<file path="config.mk">
export PLATFORM = ihp-sg13g2
export DESIGN_NAME = cdb_arbiter
export DESIGN_NICKNAME = d
export VERILOG_FILES = /design/src/rtl/rv32i_types_pkg.sv /design/src/rtl/cdb_arbiter_fifo.sv /design/src/rtl/cdb_arbiter.sv
export SDC_FILE = /design/constraint.sdc
export NUM_CORES = 1
export LEC_CHECK = 0
export ABC_AREA = 1
export BUFFER_PORTS_ARGS = -buffer_cell sg13g2_buf_2
export CAP_MARGIN = 20
export CORE_MARGIN = 24
export CORE_UTILIZATION = 55
export CTS_CLUSTER_DIAMETER = 50
export DETAILED_ROUTE_END_ITERATION = 16
export GPL_TIMING_DRIVEN = 0
export PLACE_DENSITY = 0.88
export SLEW_MARGIN = 20
export SYNTH_ARGS = -nofsm -noshare
export SYNTH_HDL_FRONTEND = slang
export SYNTH_SLANG_ARGS = --single-unit
export TNS_END_PERCENT = 100
</file>
<file path="constraint.sdc">
create_clock -name clk -period 2.7 [get_ports clk]
set_input_delay 0 -clock clk [delete_from_list [all_inputs] [get_ports clk]]
set_output_delay 0 -clock clk [all_outputs]
set_load 0.05 [all_outputs]
</file>
<file path="src/rtl/rv32i_types_pkg.sv">
// Shared core types: CDB result bundle, functional-unit select, FU count.
// Imported by the CDB arbiter and its result FIFO.
package rv32i_types;

    localparam int ROB_IDX_BITS  = 5;
    localparam int CDB_PD_BITS   = 6;
    localparam int ARCH_REG_BITS = 5;
    localparam int NUM_FU        = 3;

    typedef struct packed {
        logic                     valid;
        logic [ROB_IDX_BITS-1:0]  rob_idx;
        logic [CDB_PD_BITS-1:0]   pd_s;
        logic [ARCH_REG_BITS-1:0] rd_s;
        logic [31:0]              rd_v;
    } cdb_t;

    typedef enum logic [1:0] {
        FU_ADD = 2'd0,
        FU_MUL = 2'd1,
        FU_DIV = 2'd2
    } fu_sel_t;

endpackage

</file>
<file path="src/rtl/cdb_arbiter_fifo.sv">
// cdb_fifo: DEPTH-entry cdb_t result FIFO with same-edge push/pop and flush.
// Ports: clk, rst, flush, push, pop, din -> head (oldest entry), count.
module cdb_fifo
    import rv32i_types::*;
#(
    parameter int DEPTH = 4
) (
    input  logic                     clk,
    input  logic                     rst,
    input  logic                     flush,
    input  logic                     push,
    input  logic                     pop,
    input  cdb_t                     din,
    output cdb_t                     head,
    output logic [$clog2(DEPTH):0]   count
);

    localparam int AW = $clog2(DEPTH);
    localparam logic [AW:0] FULL_CNT = (AW+1)'(DEPTH);

    cdb_t           mem [DEPTH];
    logic [AW-1:0]  rd_ptr;
    logic [AW-1:0]  wr_ptr;
    logic           do_push;
    logic           do_pop;

    // A pop in the same edge frees a slot, so a push into a full FIFO is legal then.
    assign do_pop  = pop && (count != '0);
    assign do_push = push && ((count != FULL_CNT) || do_pop);
    assign head    = mem[rd_ptr];

    always_ff @(posedge clk) begin
        if (rst || flush) begin
            rd_ptr <= '0;
            wr_ptr <= '0;
            count  <= '0;
        end else begin
            if (do_push) wr_ptr <= wr_ptr + AW'(1);
            if (do_pop)  rd_ptr <= rd_ptr + AW'(1);
            count <= count + (AW+1)'(do_push) - (AW+1)'(do_pop);
        end
    end

    always_ff @(posedge clk) begin
        if (!rst && !flush && do_push) begin
            mem[wr_ptr] <= din;
        end
    end

endmodule

</file>
<file path="src/rtl/cdb_arbiter.sv">
// cdb_arbiter: merges add/mul/div results onto one registered CDB, round-robin,
// with per-FU FIFOs, bypass, issue back-pressure (ready_*) and sticky overflow_err.
// Ports: clk, rst, flush, cdb_add/mul/div in; ready_add/mul/div, cdb_out, overflow_err out.
// Optional CDB_ARB_PERF_EN adds stall_cycles_add/mul/div saturating 32-bit counters.
module cdb_arbiter
    import rv32i_types::*;
#(
    parameter int QUEUE_DEPTH   = 4,
    parameter int PHYS_REG_BITS = 6
) (
    input  logic        clk,
    input  logic        rst,
    input  logic        flush,
    input  cdb_t        cdb_add,
    input  cdb_t        cdb_mul,
    input  cdb_t        cdb_div,
    output logic        ready_add,
    output logic        ready_mul,
    output logic        ready_div,
    output cdb_t        cdb_out,
    output logic        overflow_err
`ifdef CDB_ARB_PERF_EN
   ,output logic [31:0] stall_cycles_add,
    output logic [31:0] stall_cycles_mul,
    output logic [31:0] stall_cycles_div
`endif
);

    localparam int CW = $clog2(QUEUE_DEPTH) + 1;
    localparam logic [CW-1:0] FULL_CNT = CW'(QUEUE_DEPTH);
    localparam logic [CW-1:0] RDY_MAX  = CW'(QUEUE_DEPTH - 2);

    cdb_t              in_a   [NUM_FU];
    cdb_t              head_a [NUM_FU];
    cdb_t              cand_d [NUM_FU];
    logic [CW-1:0]     cnt    [NUM_FU];
    logic [NUM_FU-1:0] cand;
    logic [NUM_FU-1:0] grant;
    logic [NUM_FU-1:0] pop;
    logic [NUM_FU-1:0] push;
    logic [NUM_FU-1:0] drop;
    logic [NUM_FU-1:0] rdy;
    cdb_t              win;
    cdb_t              out_q;
    fu_sel_t           rr_q;
    fu_sel_t           rr_d;
    logic              ovf_q;

    assign in_a[0] = cdb_add;
    assign in_a[1] = cdb_mul;
    assign in_a[2] = cdb_div;

    for (genvar i = 0; i < NUM_FU; i++) begin : g_fu
        logic empty;
        logic full;

        assign empty = (cnt[i] == '0);
        assign full  = (cnt[i] == FULL_CNT);

        // Head of queue has priority; the live input competes only when empty.
        assign cand[i]   = !empty || in_a[i].valid;
        assign cand_d[i] = empty ? in_a[i] : head_a[i];

        assign pop[i]  = grant[i] && !empty;
        // A bypassed winner goes straight to the CDB and is not queued.
        assign push[i] = in_a[i].valid && !(grant[i] && empty);
        assign drop[i] = in_a[i].valid && full && !pop[i];
        assign rdy[i]  = (cnt[i] <= RDY_MAX);

        cdb_fifo #(
            .DEPTH (QUEUE_DEPTH)
        ) u_fifo (
            .clk   (clk),
            .rst   (rst),
            .flush (flush),
            .push  (push[i]),
            .pop   (pop[i]),
            .din   (in_a[i]),
            .head  (head_a[i]),
            .count (cnt[i])
        );
    end

    assign ready_add = rdy[0];
    assign ready_mul = rdy[1];
    assign ready_div = rdy[2];

    always_comb begin
        grant = '0;
        unique case (rr_q)
            FU_ADD: begin
                if      (cand[0]) grant = 3'b001;
                else if (cand[1]) grant = 3'b010;
                else if (cand[2]) grant = 3'b100;
            end
            FU_MUL: begin
                if      (cand[1]) grant = 3'b010;
                else if (cand[2]) grant = 3'b100;
                else if (cand[0]) grant = 3'b001;
            end
            FU_DIV: begin
                if      (cand[2]) grant = 3'b100;
                else if (cand[0]) grant = 3'b001;
                else if (cand[1]) grant = 3'b010;
            end
            default: grant = '0;
        endcase
    end

    always_comb begin
        win  = '0;
        rr_d = rr_q;
        unique case (1'b1)
            grant[0]: begin
                win  = cand_d[0];
                rr_d = FU_MUL;
            end
            grant[1]: begin
                win  = cand_d[1];
                rr_d = FU_DIV;
            end
            grant[2]: begin
                win  = cand_d[2];
                rr_d = FU_ADD;
            end
            default: begin
                win  = '0;
                rr_d = rr_q;
            end
        endcase
    end

    always_ff @(posedge clk) begin
        if (rst) begin
            out_q <= '0;
            rr_q  <= FU_ADD;
            ovf_q <= 1'b0;
        end else if (flush) begin
            out_q.valid <= 1'b0;
        end else begin
            if (|grant) begin
                out_q.valid   <= 1'b1;
                out_q.rob_idx <= win.rob_idx;
                out_q.pd_s    <= win.pd_s[PHYS_REG_BITS-1:0];
                out_q.rd_s    <= win.rd_s;
                out_q.rd_v    <= win.rd_v;
            end else begin
                out_q.valid <= 1'b0;
            end
            rr_q <= rr_d;
            if (|drop) ovf_q <= 1'b1;
        end
    end

    assign cdb_out      = out_q;
    assign overflow_err = ovf_q;

`ifdef CDB_ARB_PERF_EN
    logic [31:0] stall_q [NUM_FU];

    always_ff @(posedge clk) begin
        if (rst) begin
            for (int i = 0; i < NUM_FU; i++) stall_q[i] <= '0;
        end else if (!flush) begin
            for (int i = 0; i < NUM_FU; i++) begin
                if (cand[i] && !grant[i] && (stall_q[i] != '1)) begin
                    stall_q[i] <= stall_q[i] + 32'd1;
                end
            end
        end
    end

    assign stall_cycles_add = stall_q[0];
    assign stall_cycles_mul = stall_q[1];
    assign stall_cycles_div = stall_q[2];
`endif

endmodule

</file>
==> results of run 1 <==
==> per-stage QoR <==
stage	power, mW	instances	util (%)	setup WS [ps]	area (um^2)
after floorplan	18.3	4286	-	1110	62700
after global placement	19.6	4487	61.9	540	64500
after detailed placement	20.0	4745	63.7	186	66400
after CTS	31.1	5088	72.4	37.1	75500
after global routing	32.1	5088	72.5	17.9	75500
final	31.6	5088	72.5	74.6	75500
==> critical path, delay by kind of cell (launching register included) <==
kind,cells,cell delay [ps]
compound gates,1,160
buf+inv,6,880
flops,1,170
simple gates,11,1290
==> worst max path at each step <==
stage,end,slack (ps)
after floorplan,g_fu[1].u_fifo.mem[1][24],1110
after global placement,cdb_out[24],540
after detailed placement,g_fu[1].u_fifo.mem[1][38],190
after CTS,cdb_out[24],40
after global routing,g_fu[0].u_fifo.mem[1][43],20
final,cdb_out[44],70
==> area by class of cell <==
class	count	area (um^2)	share of cell area [%]
repair buffers	608	6150	8.14
plain buffers	290	3370	4.46
clock inverters	47	336	0.444
inverters	220	1200	1.59
multi-input cells	2466	21300	28.2
tie cells	655	4750	6.29
clock buffers	147	6360	8.42
flip-flops and latches	655	32100	42.5
==> power by group through the flow <==
stage                     Sequential (mW)  Combinational [mW]  Clock (mW)
final                                16.0                4.37        11.1
after global routing                 16.1                4.60        11.4
after CTS                            16.0                4.12        11.0
after detailed placement             16.1                3.88           0
after global placement               16.0                3.61           0
after floorplan                      16.1                2.19           0
==> flip-flops by register name, indices dropped and copies added (netlist names), named ones only <==
register and flops:
g_fu.u_fifo.mem 576, g_fu.u_fifo.rd_ptr 6, overflow_err 1, cdb_out 49, rr_q 2, g_fu.u_fifo.count 9
g_fu.u_fifo.wr_ptr 6
==> layer usage <==
| layer | global-route usage (%) | vias up |
|---|---|---|
| Metal3 | 28.1 | 3317 |
| Metal2 | 39.7 | 15700 |
| Metal1 | - | 14900 |
| Metal4 | 5.58 | 283 |
| Metal5 | 1.33 | - |
==> repair_timing <==
action / CTS / global route
hold endpoints to repair: 595 / 0
hold buffers: 149 / 0
gates resized for setup: 0 / 15
endpoints found under the setup margin: 0 / 141
setup buffers: 0 / 0
==> logic make-up after synthesis <==
family | count (synthesis)
AOI/OAI and AO/OA | 1205
other | 1
xor gates and xnor gates | 6
and+or+nand+nor | 1255
buffers and inverters | 510
DFF | 655
==> cells in the final DEF, fill, tap and decap left out <==
cell and instances:
sg13g2_nor3_2 2, sg13g2_xor2_1 2, sg13g2_nand2_1 865, sg13g2_nand4_1 3
sg13g2_nor2b_2 1, sg13g2_a22oi_1 119, sg13g2_nor3_1 70, sg13g2_buf_16 137
sg13g2_nand2b_1 61, sg13g2_nand2_2 8, sg13g2_and3_1 4, sg13g2_tiehi 655
sg13g2_nor4_2 1, sg13g2_and2_1 3, sg13g2_a21o_1 73, sg13g2_o21ai_1 677
sg13g2_inv_1 239, sg13g2_inv_4 9, sg13g2_nor2_2 7, sg13g2_xnor2_1 4
sg13g2_buf_1 361, sg13g2_inv_2 19, sg13g2_buf_4 62, sg13g2_dlygate4sd3_1 149
sg13g2_nor2b_1 31, sg13g2_nor4_1 12, sg13g2_a221oi_1 16, sg13g2_nand3_1 56
sg13g2_dfrbpq_1 655, sg13g2_buf_8 46, sg13g2_nor2_1 131, sg13g2_a21oi_2 2
sg13g2_buf_2 290, sg13g2_a21oi_1 318
==> flow_metrics.py, run 1 <==
metrics = {
    "outcome": {
        "result_of_the_run": "finished, violations left",
        "violations": "max-fanout violations",
    },
    "power_and_ir_drop": {
        "power.switching_mw": 7.09,
        "p_leak_nw": 2410,
        "pwr_density_nw_per_um2": 418,
        "seq_power_share_pct": 50.8,
        "p_comb_share_pct": 13.8,
        "clkPwrFrac_pct": 35.3,
        "vdd.ir_drop.worst_v": 0.00650,
        "int_pwr_mw": 24.5,
        "swShare_pct": 22.5,
    },
    "timing": {
        "clock_skew_ps": 12.8,
        "worst_pin_slew_ps": 462,
        "final-setup-viol-count": 0,
        "slew_headroom_pct": 81.6,
        "grt_setup_unrepaired": "false",
        "final_critical_path_required_period_ps": 2630,
        "timing.hold.ws_ps": 68.9,
        "fanout_violations": 1,
        "timing_max_transition_violations_final": 0,
        "timing.fmax_mhz": 381,
        "finalSetupTns_ps": 0,
        "final_count_of_hold_timing_violations": 0,
        "final.period_utilization_pct": 97.2,
    },
    "routing": {
        "final_antenna_violating_net_count": 0,
        "drt_pass_1_iters": 5,
        "metal2_length_mm": 77.1,
        "metal4RoutedLength_mm": 33.0,
        "via_per_inst": 6.71,
        "detail_route.wl_per_cell_um": 39.3,
        "initialDrtViolationCount": 4274,
        "top_layer_used": "Metal5",
        "drt_drc_violations_left": 0,
        "wirelength_mm": 200,
        "num_vias": 34200,
        "metal3_length_mm": 84.6,
    },
    "synthesis": {
        "postSynthAreaPerCell_um2": 15.9,
        "area_fraction_in_compound_gates_after_synthesis_pct": 19.9,
        "syn-instance-count": 3632,
        "synth_xor_xnor_area_share_pct": 0.150,
        "yosysUniqueCellTypes": 31,
        "post_synth_most_frequent_cells": "sg13g2_nand2_1 (865), sg13g2_o21ai_1 (677), sg13g2_dfrbpq_1 (655)",
        "syn_area_um2": 57900,
        "synthTopCellsByArea": "sg13g2_dfrbpq_1 (55%), sg13g2_nand2_1 (11%), sg13g2_o21ai_1 (11%)",
        "ys.flop_type": "sg13g2_dfrbpq_1",
        "simple_gate_share_of_the_synthesized_area_pct": 16.7,
        "post-synth-top-area-fraction_pct": 55.4,
        "yosys_warnings": 1,
        "combinational_family_with_the_most_area_after_synthesis": "compound AO/OA/AOI/OAI gates",
        "leading_cell_type_by_number_of_instances_after_synthesis": "sg13g2_nand2_1",
        "synth.yosys.seq_area_share_pct": 55.4,
        "ys_ff_latch": 655,
        "post-synth-top-area-cell": "sg13g2_dfrbpq_1",
        "muxShareOfSynthArea_pct": 0,
    },
    "grt": {
        "grt_antenna_before_repair": 0,
        "overflow": 0,
        "grt_pass1_wl_mm": 277,
        "grt_max_degree": 17,
        "track_usage_pct": 18.3,
        "first_global_vias": 32000,
    },
    "placement": {
        "globalplace.congestion": 0.573,
        "dp_hpwl_mm": 148,
        "count_of_input_and_output_buffers": 201,
    },
    "clock_tree": {
        "tritoncts_num_sinks": 655,
        "clock-root-buffer": "sg13g2_buf_16",
        "cts_tree": "done",
        "h-tree-depth": 4,
        "clk_latency_ps": 360,
        "clk_pin_slew_ps": 30,
        "clock_tree.buffer_depth": 3,
        "cts_made_buffers": 119,
    },
    "setup_path": {
        "critPathMaxFanout": 8,
        "crit_path_start_kind": "register",
        "cp_slowest_stage_delay_ps": 250,
        "setup.worst_path.end_class": "register",
        "regToRegStartpoint": "g_fu[1].u_fifo.count[2]",
        "r2r-end": "cdb_out[44]",
        "arrival_time_of_the_worst_setup_path_ps": 2860,
        "worst_ep_required_time_ps": 2940,
        "worstSetupStartpoint": "g_fu[1].u_fifo.count[2]",
        "regToRegSetupSlack_ps": 70,
        "timing.critical_path.slowest_stage_cell": "sg13g2_buf_1",
        "critical_path.cell_chain": "buf_4, nor2_1, nand2_2, nor2b_1, nand2_1, nand2_2, nand2_2, nor2b_1, nand2b_1, buf_4, nand2_1, buf_4, buf_1, buf_8, buf_1, a21oi_2, nor2b_1, nor2_1",
        "worst-r2r-cell-count": 18,
        "critPathKind": "reg2reg",
    },
    "cells_and_area": {
        "diodes": 0,
        "layout-area-overhead-vs-synth_pct": 30.4,
        "final_layout_size_suffix_gt1_share_pct": 11.5,
        "filler_cell_count": 4268,
        "final_nets": 5165,
    },
    "floorplan": {
        "coreArea_um2": 104000,
        "boundaryPins": 203,
        "die_height_um": 373,
        "tap-cell-count": 0,
        "initial_core_util_pct": 55.6,
        "die_area_um2": 139000,
        "die_x_um": 373,
        "placement_rows": 85,
    },
    "run": {
        "timing.max_cap.violations": 0,
    },
    "hold_path": {
        "hp-class": "in2reg",
        "worst_hold_path.num_cells": 3,
        "hold_path.startpoint": "cdb_mul[30]",
        "worst_hold_path_ep": "g_fu[1].u_fifo.mem[0][30]",
    },
}
Power figures use the tool's default switching activity.
==> run 2: changes to the inputs <==
Settings changed: SETUP_SLACK_MARGIN set to 0.1.
==> run 2 against run 1 <==
The flow still finishes with violations (max-fanout violations). First-iteration DRC count shrank 3.8%. Clock skew rose by 2.1 ps. Sequential power about the same. Highest routed layer unchanged. Flip-flop and latch count did not move. Maximum frequency rose by 5.1%. Largest power group unchanged. Critical path depth is the same. Global-route usage hardly changed. Routed wire length barely moved. Die area stayed put.
==> flow_metrics.py, run 2 (same netlist as run 1, synthesis figures left out) <==
metrics = {
    "floorplan": {
        "tap-cell-count": 0,
        "boundaryPins": 203,
        "die_height_um": 373,
        "die_area_um2": 139000,
        "placement_rows": 85,
        "initial_core_util_pct": 55.6,
        "die_x_um": 373,
        "coreArea_um2": 104000,
    },
    "timing": {
        "timing.fmax_mhz": 400,
        "grt_setup_unrepaired": "false",
        "final.period_utilization_pct": 92.5,
        "finalSetupTns_ps": 0,
        "final-setup-viol-count": 0,
        "worst_pin_slew_ps": 494,
        "fanout_violations": 1,
        "slew_headroom_pct": 80.3,
        "clock_skew_ps": 14.9,
        "final_count_of_hold_timing_violations": 0,
        "final_critical_path_required_period_ps": 2500,
        "timing_max_transition_violations_final": 0,
        "final_ws_setup_ps": 202,
    },
    "clock_tree": {
        "clk_latency_ps": 360,
        "cts_tree": "done",
        "tritoncts_num_sinks": 655,
        "clock-root-buffer": "sg13g2_buf_16",
        "clk_pin_slew_ps": 30,
        "clock_tree.buffer_depth": 3,
        "cts_made_buffers": 119,
        "h-tree-depth": 4,
    },
    "setup_path": {
        "worst_ep_required_time_ps": 2910,
        "critPathMaxFanout": 8,
        "critPathKind": "reg2reg",
        "setup.worst_path.end_class": "register",
        "worstPathBufferInverterCount": 6,
        "cpMostUsedCell": "sg13g2_buf_4",
        "arrival_time_of_the_worst_setup_path_ps": 2710,
        "cp_top_family": "simple AND/OR/NAND/NOR gates",
        "timing.critical_path.slowest_stage_cell": "sg13g2_buf_1",
        "critical_path.cell_chain": "buf_4, nor2_1, nand2_2, nor2b_1, nand2_1, nand2_2, nand2_2, nor2b_1, nand2b_1, buf_4, nand2_1, buf_4, buf_2, buf_4, buf_1, nand2b_1, nand2_1, nor2_1",
        "crit_path_start_kind": "register",
        "cp_slowest_stage_delay_ps": 290,
    },
    "power_and_ir_drop": {
        "pwr_density_nw_per_um2": 418,
        "int_pwr_mw": 24.5,
        "swShare_pct": 22.5,
        "p_comb_share_pct": 13.8,
        "vdd.ir_drop.worst_v": 0.00945,
        "p_leak_nw": 2410,
        "clkPwrFrac_pct": 35.3,
        "power.switching_mw": 7.09,
        "seq_power_share_pct": 50.8,
    },
    "cells_and_area": {
        "final_layout_size_suffix_gt1_share_pct": 11.7,
        "regMostFlops": "g_fu.u_fifo.mem",
        "most_frequent_cells_in_the_layout": "sg13g2_nand2_1 (865), sg13g2_o21ai_1 (677), sg13g2_dfrbpq_1 (655), sg13g2_tiehi (655), sg13g2_buf_1 (350)",
        "largest_register_ffs": 576,
        "filler_cell_count": 4262,
        "mostFrequentLayoutCell": "sg13g2_nand2_1",
        "cell_area_after_layout_um2": 75600,
        "diodes": 0,
        "layout-area-overhead-vs-synth_pct": 30.5,
        "finish.utilization_pct": 72.5,
        "final_nets": 5166,
    },
    "routing": {
        "final_antenna_violating_net_count": 0,
        "metal2_length_mm": 77.1,
        "initialDrtViolationCount": 4113,
        "num_vias": 34200,
        "detail_route.wl_per_cell_um": 39.3,
        "via_per_inst": 6.72,
        "drt_drc_violations_left": 0,
        "wirelength_mm": 200,
        "metal3_length_mm": 84.5,
        "drt_pass_1_iters": 5,
        "metal4RoutedLength_mm": 33.0,
    },
    "placement": {
        "globalplace.congestion": 0.573,
        "count_of_input_and_output_buffers": 201,
        "detailed_place.area_um2": 66400,
        "preCtsSetupSlack_ps": 186,
        "dp_hpwl_mm": 148,
    },
    "grt": {
        "track_usage_pct": 18.3,
        "first_global_vias": 32000,
        "grt_max_degree": 17,
        "grt_antenna_before_repair": 0,
        "overflow": 0,
        "grt_pass1_wl_mm": 277,
    },
    "run": {
        "timing.max_cap.violations": 0,
    },
    "outcome": {
        "violations": "max-fanout violations",
        "result_of_the_run": "finished, violations left",
    },
    "hold_path": {
        "hp-class": "in2reg",
    },
}
[run 2: cell types whose count changed in the layout (fill, tap and decap cells not counted)]
cell | before | now
sg13g2_inv_2 | 19 | 20
sg13g2_inv_1 | 239 | 238
sg13g2_buf_2 | 290 | 302
sg13g2_buf_1 | 361 | 350
[run 2: final timing paths]
| path | start | end | slack, ps | cells after the start |
|---|---|---|---|---|
| setup / recovery | g_fu[1].u_fifo.count[2] | cdb_out[24] | 200 | 18 |
| hold / removal | cdb_mul[30] | g_fu[1].u_fifo.mem[0][30] | 50 | 3 |
| setup reg to reg | g_fu[1].u_fifo.count[2] | cdb_out[24] | 200 | 18 |
| hold reg to reg | g_fu[1].u_fifo.mem[1][18] | g_fu[1].u_fifo.mem[1][18] | 290 | 2 |
[run 2: repair_timing]
action,4_1_cts,5_1_grt
hold buffers,149,0
pin swaps,0,2
setup endpoints to repair,5,161
resized for setup,5,23
cloned,0,0
setup buffers,0,1
endpoints found under the hold margin,595,0
[run 2: area by class of cell]
class | count | area, um^2 | share of cell area, %
Sequential cell | 655 | 32100 | 42.5
Buffer | 290 | 3370 | 4.46
Tie cell | 655 | 4750 | 6.29
Clock buffer | 147 | 6360 | 8.42
Inverter | 220 | 1200 | 1.59
Clock inverter | 47 | 336 | 0.444
Multi-Input combinational cell | 2466 | 21300 | 28.2
Timing Repair Buffer | 609 | 6180 | 8.18
[run 2: power by group through the flow]
stage	Combinational [mW]	Clock, mW	Sequential (mW)
after floorplan	2.19	0	16.1
after global placement	3.61	0	16.0
after detailed placement	3.88	0	16.1
after CTS	4.13	11.0	16.0
after global routing	4.61	11.4	16.1
final	4.36	11.1	16.0
[run 2: through the flow]
stage | instances | hold slack (ps) | power [mW]
5_1_grt | 5089 | 13.0 | 32.1
6_report | 5089 | 52.7 | 31.6
4_1_cts | 5088 | 13.5 | 31.1
3_3_place_gp | 4487 | 225 | 19.6
2_1_floorplan | 4286 | 141 | 18.3
3_5_place_dp | 4745 | 234 | 20.0
[run 2: worst reg2reg max path, delay by kind of cell, from the launching register on]
kind / cells / stage delay [ps]
buffers and inverters: 6 / 900
AND/OR/NAND/NOR: 12 / 1310
flip-flops: 1 / 170
[run 2: metal layers]
metal   track usage, %  part of all wire, %  vias to the layer above
Metal4            5.57                   17                      315
Metal1               -                    -                    14900
Metal3            28.1                   42                     3335
Metal2            39.7                   39                    15600
Metal5            1.35                  2.8                        -
==> run 3: changes to the inputs <==
Settings changed: CORE_UTILIZATION 55 to 50, PLACE_DENSITY 0.88 to 0.82, RECOVER_POWER set to 25.
==> run 3 against run 2 <==
Critical path depth is 1 lower. Sequential power hardly changed. Critical path type unchanged. Clock skew is 1.4 ps lower. The flow still finishes with violations (max-fanout violations). Design area is 0.23% lower. Final cell count hardly changed. Combinational power is 1% lower. Via count is 3.4% lower. Register-to-register slack worse by 30 ps. Maximum frequency is 1.3% lower.
==> flow_metrics.py, run 3 (same netlist as run 1, synthesis figures left out) <==
metrics = {
    "floorplan": {
        "placement_rows": 89,
        "die_height_um": 388,
        "coreArea_um2": 114000,
        "die_area_um2": 151000,
        "boundaryPins": 203,
        "tap-cell-count": 0,
        "initial_core_util_pct": 50.6,
        "die_x_um": 388,
    },
    "outcome": {
        "result_of_the_run": "finished, violations left",
        "violations": "max-fanout violations",
    },
    "clock_tree": {
        "tritoncts_num_sinks": 655,
        "clock_tree.buffer_depth": 3,
        "cts_made_buffers": 120,
        "cts_tree": "done",
        "clock-root-buffer": "sg13g2_buf_16",
        "clk_pin_slew_ps": 20,
        "clk_latency_ps": 360,
        "h-tree-depth": 4,
    },
    "timing": {
        "finalSetupTns_ps": 0,
        "clock_skew_ps": 13.5,
        "timing.hold.ws_ps": 53.3,
        "worst_pin_slew_ps": 493,
        "final.period_utilization_pct": 93.8,
        "grt_setup_unrepaired": "false",
        "timing.fmax_mhz": 395,
        "slew_headroom_pct": 80.3,
        "fanout_violations": 1,
        "final_ws_setup_ps": 169,
        "timing_max_transition_violations_final": 0,
        "final_critical_path_required_period_ps": 2530,
        "final_count_of_hold_timing_violations": 0,
        "final-setup-viol-count": 0,
    },
    "setup_path": {
        "arrival_time_of_the_worst_setup_path_ps": 2750,
        "worst_ep_required_time_ps": 2920,
        "critPathMaxFanout": 8,
        "regToRegStartpoint": "g_fu[2].u_fifo.count[1]",
        "crit_path_start_kind": "register",
        "worstSetupStartpoint": "g_fu[2].u_fifo.count[1]",
        "worst-r2r-cell-count": 17,
        "cp_slowest_stage_delay_ps": 250,
        "regToRegSetupSlack_ps": 170,
        "critPathKind": "reg2reg",
        "timing.critical_path.slowest_stage_cell": "sg13g2_buf_1",
        "critical_path.cell_chain": "buf_8, nor2_1, nand3_1, a21oi_2, buf_8, nand4_1, buf_1, buf_1, nand2_2, inv_1, nand3_1, buf_4, buf_8, buf_2, buf_4, buf_1, o21ai_1",
        "r2r-end": "g_fu[0].u_fifo.mem[0][25]",
        "setup.worst_path.end_class": "register",
    },
    "placement": {
        "preCtsSetupSlack_ps": 32.7,
        "globalplace.congestion": 0.553,
        "count_of_input_and_output_buffers": 201,
        "post-place-cells": 4745,
        "dp_hpwl_mm": 150,
    },
    "routing": {
        "num_vias": 33000,
        "drt_pass_1_iters": 6,
        "initialDrtViolationCount": 3622,
        "drt_drc_violations_left": 0,
        "via_per_inst": 6.48,
        "metal3_length_mm": 87.4,
        "metal2_length_mm": 77.4,
        "final_antenna_violating_net_count": 0,
        "wirelength_mm": 195,
        "metal4RoutedLength_mm": 26.0,
        "detail_route.wl_per_cell_um": 38.3,
    },
    "cells_and_area": {
        "finalNonFillerCells": 5093,
        "diodes": 0,
        "finish.utilization_pct": 65.9,
        "layout-area-overhead-vs-synth_pct": 30.2,
        "most_frequent_cells_in_the_layout": "sg13g2_nand2_1 (866), sg13g2_o21ai_1 (677), sg13g2_dfrbpq_1 (655), sg13g2_tiehi (655), sg13g2_buf_1 (436)",
        "largest_register_ffs": 576,
        "regMostFlops": "g_fu.u_fifo.mem",
        "final_layout_size_suffix_gt1_share_pct": 10.1,
        "final_nets": 5167,
        "mostFrequentLayoutCell": "sg13g2_nand2_1",
    },
    "grt": {
        "grt_pass1_wl_mm": 271,
        "grt_max_degree": 17,
        "track_usage_pct": 16.5,
        "first_global_vias": 31400,
        "overflow": 0,
        "grt_antenna_before_repair": 0,
    },
    "hold_path": {
        "worst_hold_path_ep": "g_fu[1].u_fifo.mem[1][30]",
        "hp-class": "in2reg",
        "hold_path.startpoint": "cdb_mul[30]",
        "worst_hold_path.num_cells": 3,
    },
    "power_and_ir_drop": {
        "pwr_density_nw_per_um2": 418,
        "vdd.ir_drop.worst_v": 0.00936,
        "p_leak_nw": 3010,
    },
    "run": {
        "timing.max_cap.violations": 0,
    },
}
[run 3: cell types whose count changed in the layout (fill, tap and decap cells not counted), moves of 3 or more]
| cell | change |
|---|---|
| sg13g2_buf_1 | +86 |
| sg13g2_buf_4 | -10 |
| sg13g2_buf_2 | -72 |
| sg13g2_nor2_1 | +3 |
| sg13g2_inv_4 | -5 |
| sg13g2_nor2_2 | -3 |
| sg13g2_nor3_1 | -4 |
| sg13g2_inv_2 | +4 |
| sg13g2_nor3_2 | +4 |
[run 3: layer usage]
metal,track usage (%),vias to the layer above,share of wire [%]
Metal1,-,14900,-
Metal2,35.8,15300,40
Metal3,27.0,2600,45
Metal4,3.54,228,13
Metal5,0.736,-,2.1
[run 3: worst max-delay path by stage]
stage,to,slack [ps],depth (start not counted)
after floorplan,g_fu[1].u_fifo.mem[1][24],1110,14
after global placement,cdb_out[24],500,15
after detailed placement,cdb_out[24],30,16
after CTS,cdb_out[26],120,16
after global routing,g_fu[0].u_fifo.mem[2][37],50,17
final,g_fu[0].u_fifo.mem[0][25],170,17
[run 3: per-stage QoR]
stage | area [um^2] | total power [mW]
floorplan | 62700 | 18.3
global placement | 64500 | 19.7
detailed placement | 66400 | 20.0
CTS | 75600 | 31.3
global route | 75400 | 32.2
finish | 75400 | 31.5
[run 3: critical path, delay by kind of cell (launching register included)]
family / cells / cell delay, ps
and+or+nand+nor: 5 / 560
buffers and inverters: 10 / 1390
AOI/OAI and AO/OA: 2 / 270
DFF: 1 / 180
[run 3: area by class of cell]
| class | count | area, um^2 |
|---|---|---|
| repair buffers | 609 | 6090 |
| plain buffers | 290 | 3180 |
| multi-input cells | 2466 | 21300 |
| clock inverters | 47 | 318 |
| flip-flops and latches | 655 | 32100 |
| inverters | 220 | 1200 |
| tie cells | 655 | 4750 |
| fillers | 5372 | 39100 |
| clock buffers | 151 | 6460 |
[run 3: what timing repair did]
action                                  CTS  global route
pin swaps                                 0             1
endpoints found under the setup margin    3           201
endpoints found under the hold margin   611             0
hold buffers                            149             0
gates cloned                              0             0
resized for setup                         2            29
setup buffers                             0             1
[run 3: power breakdown]
part           internal [mW]  switching [mW]
clock network           7.70            3.52
logic                   1.43            2.88
registers               15.4           0.620
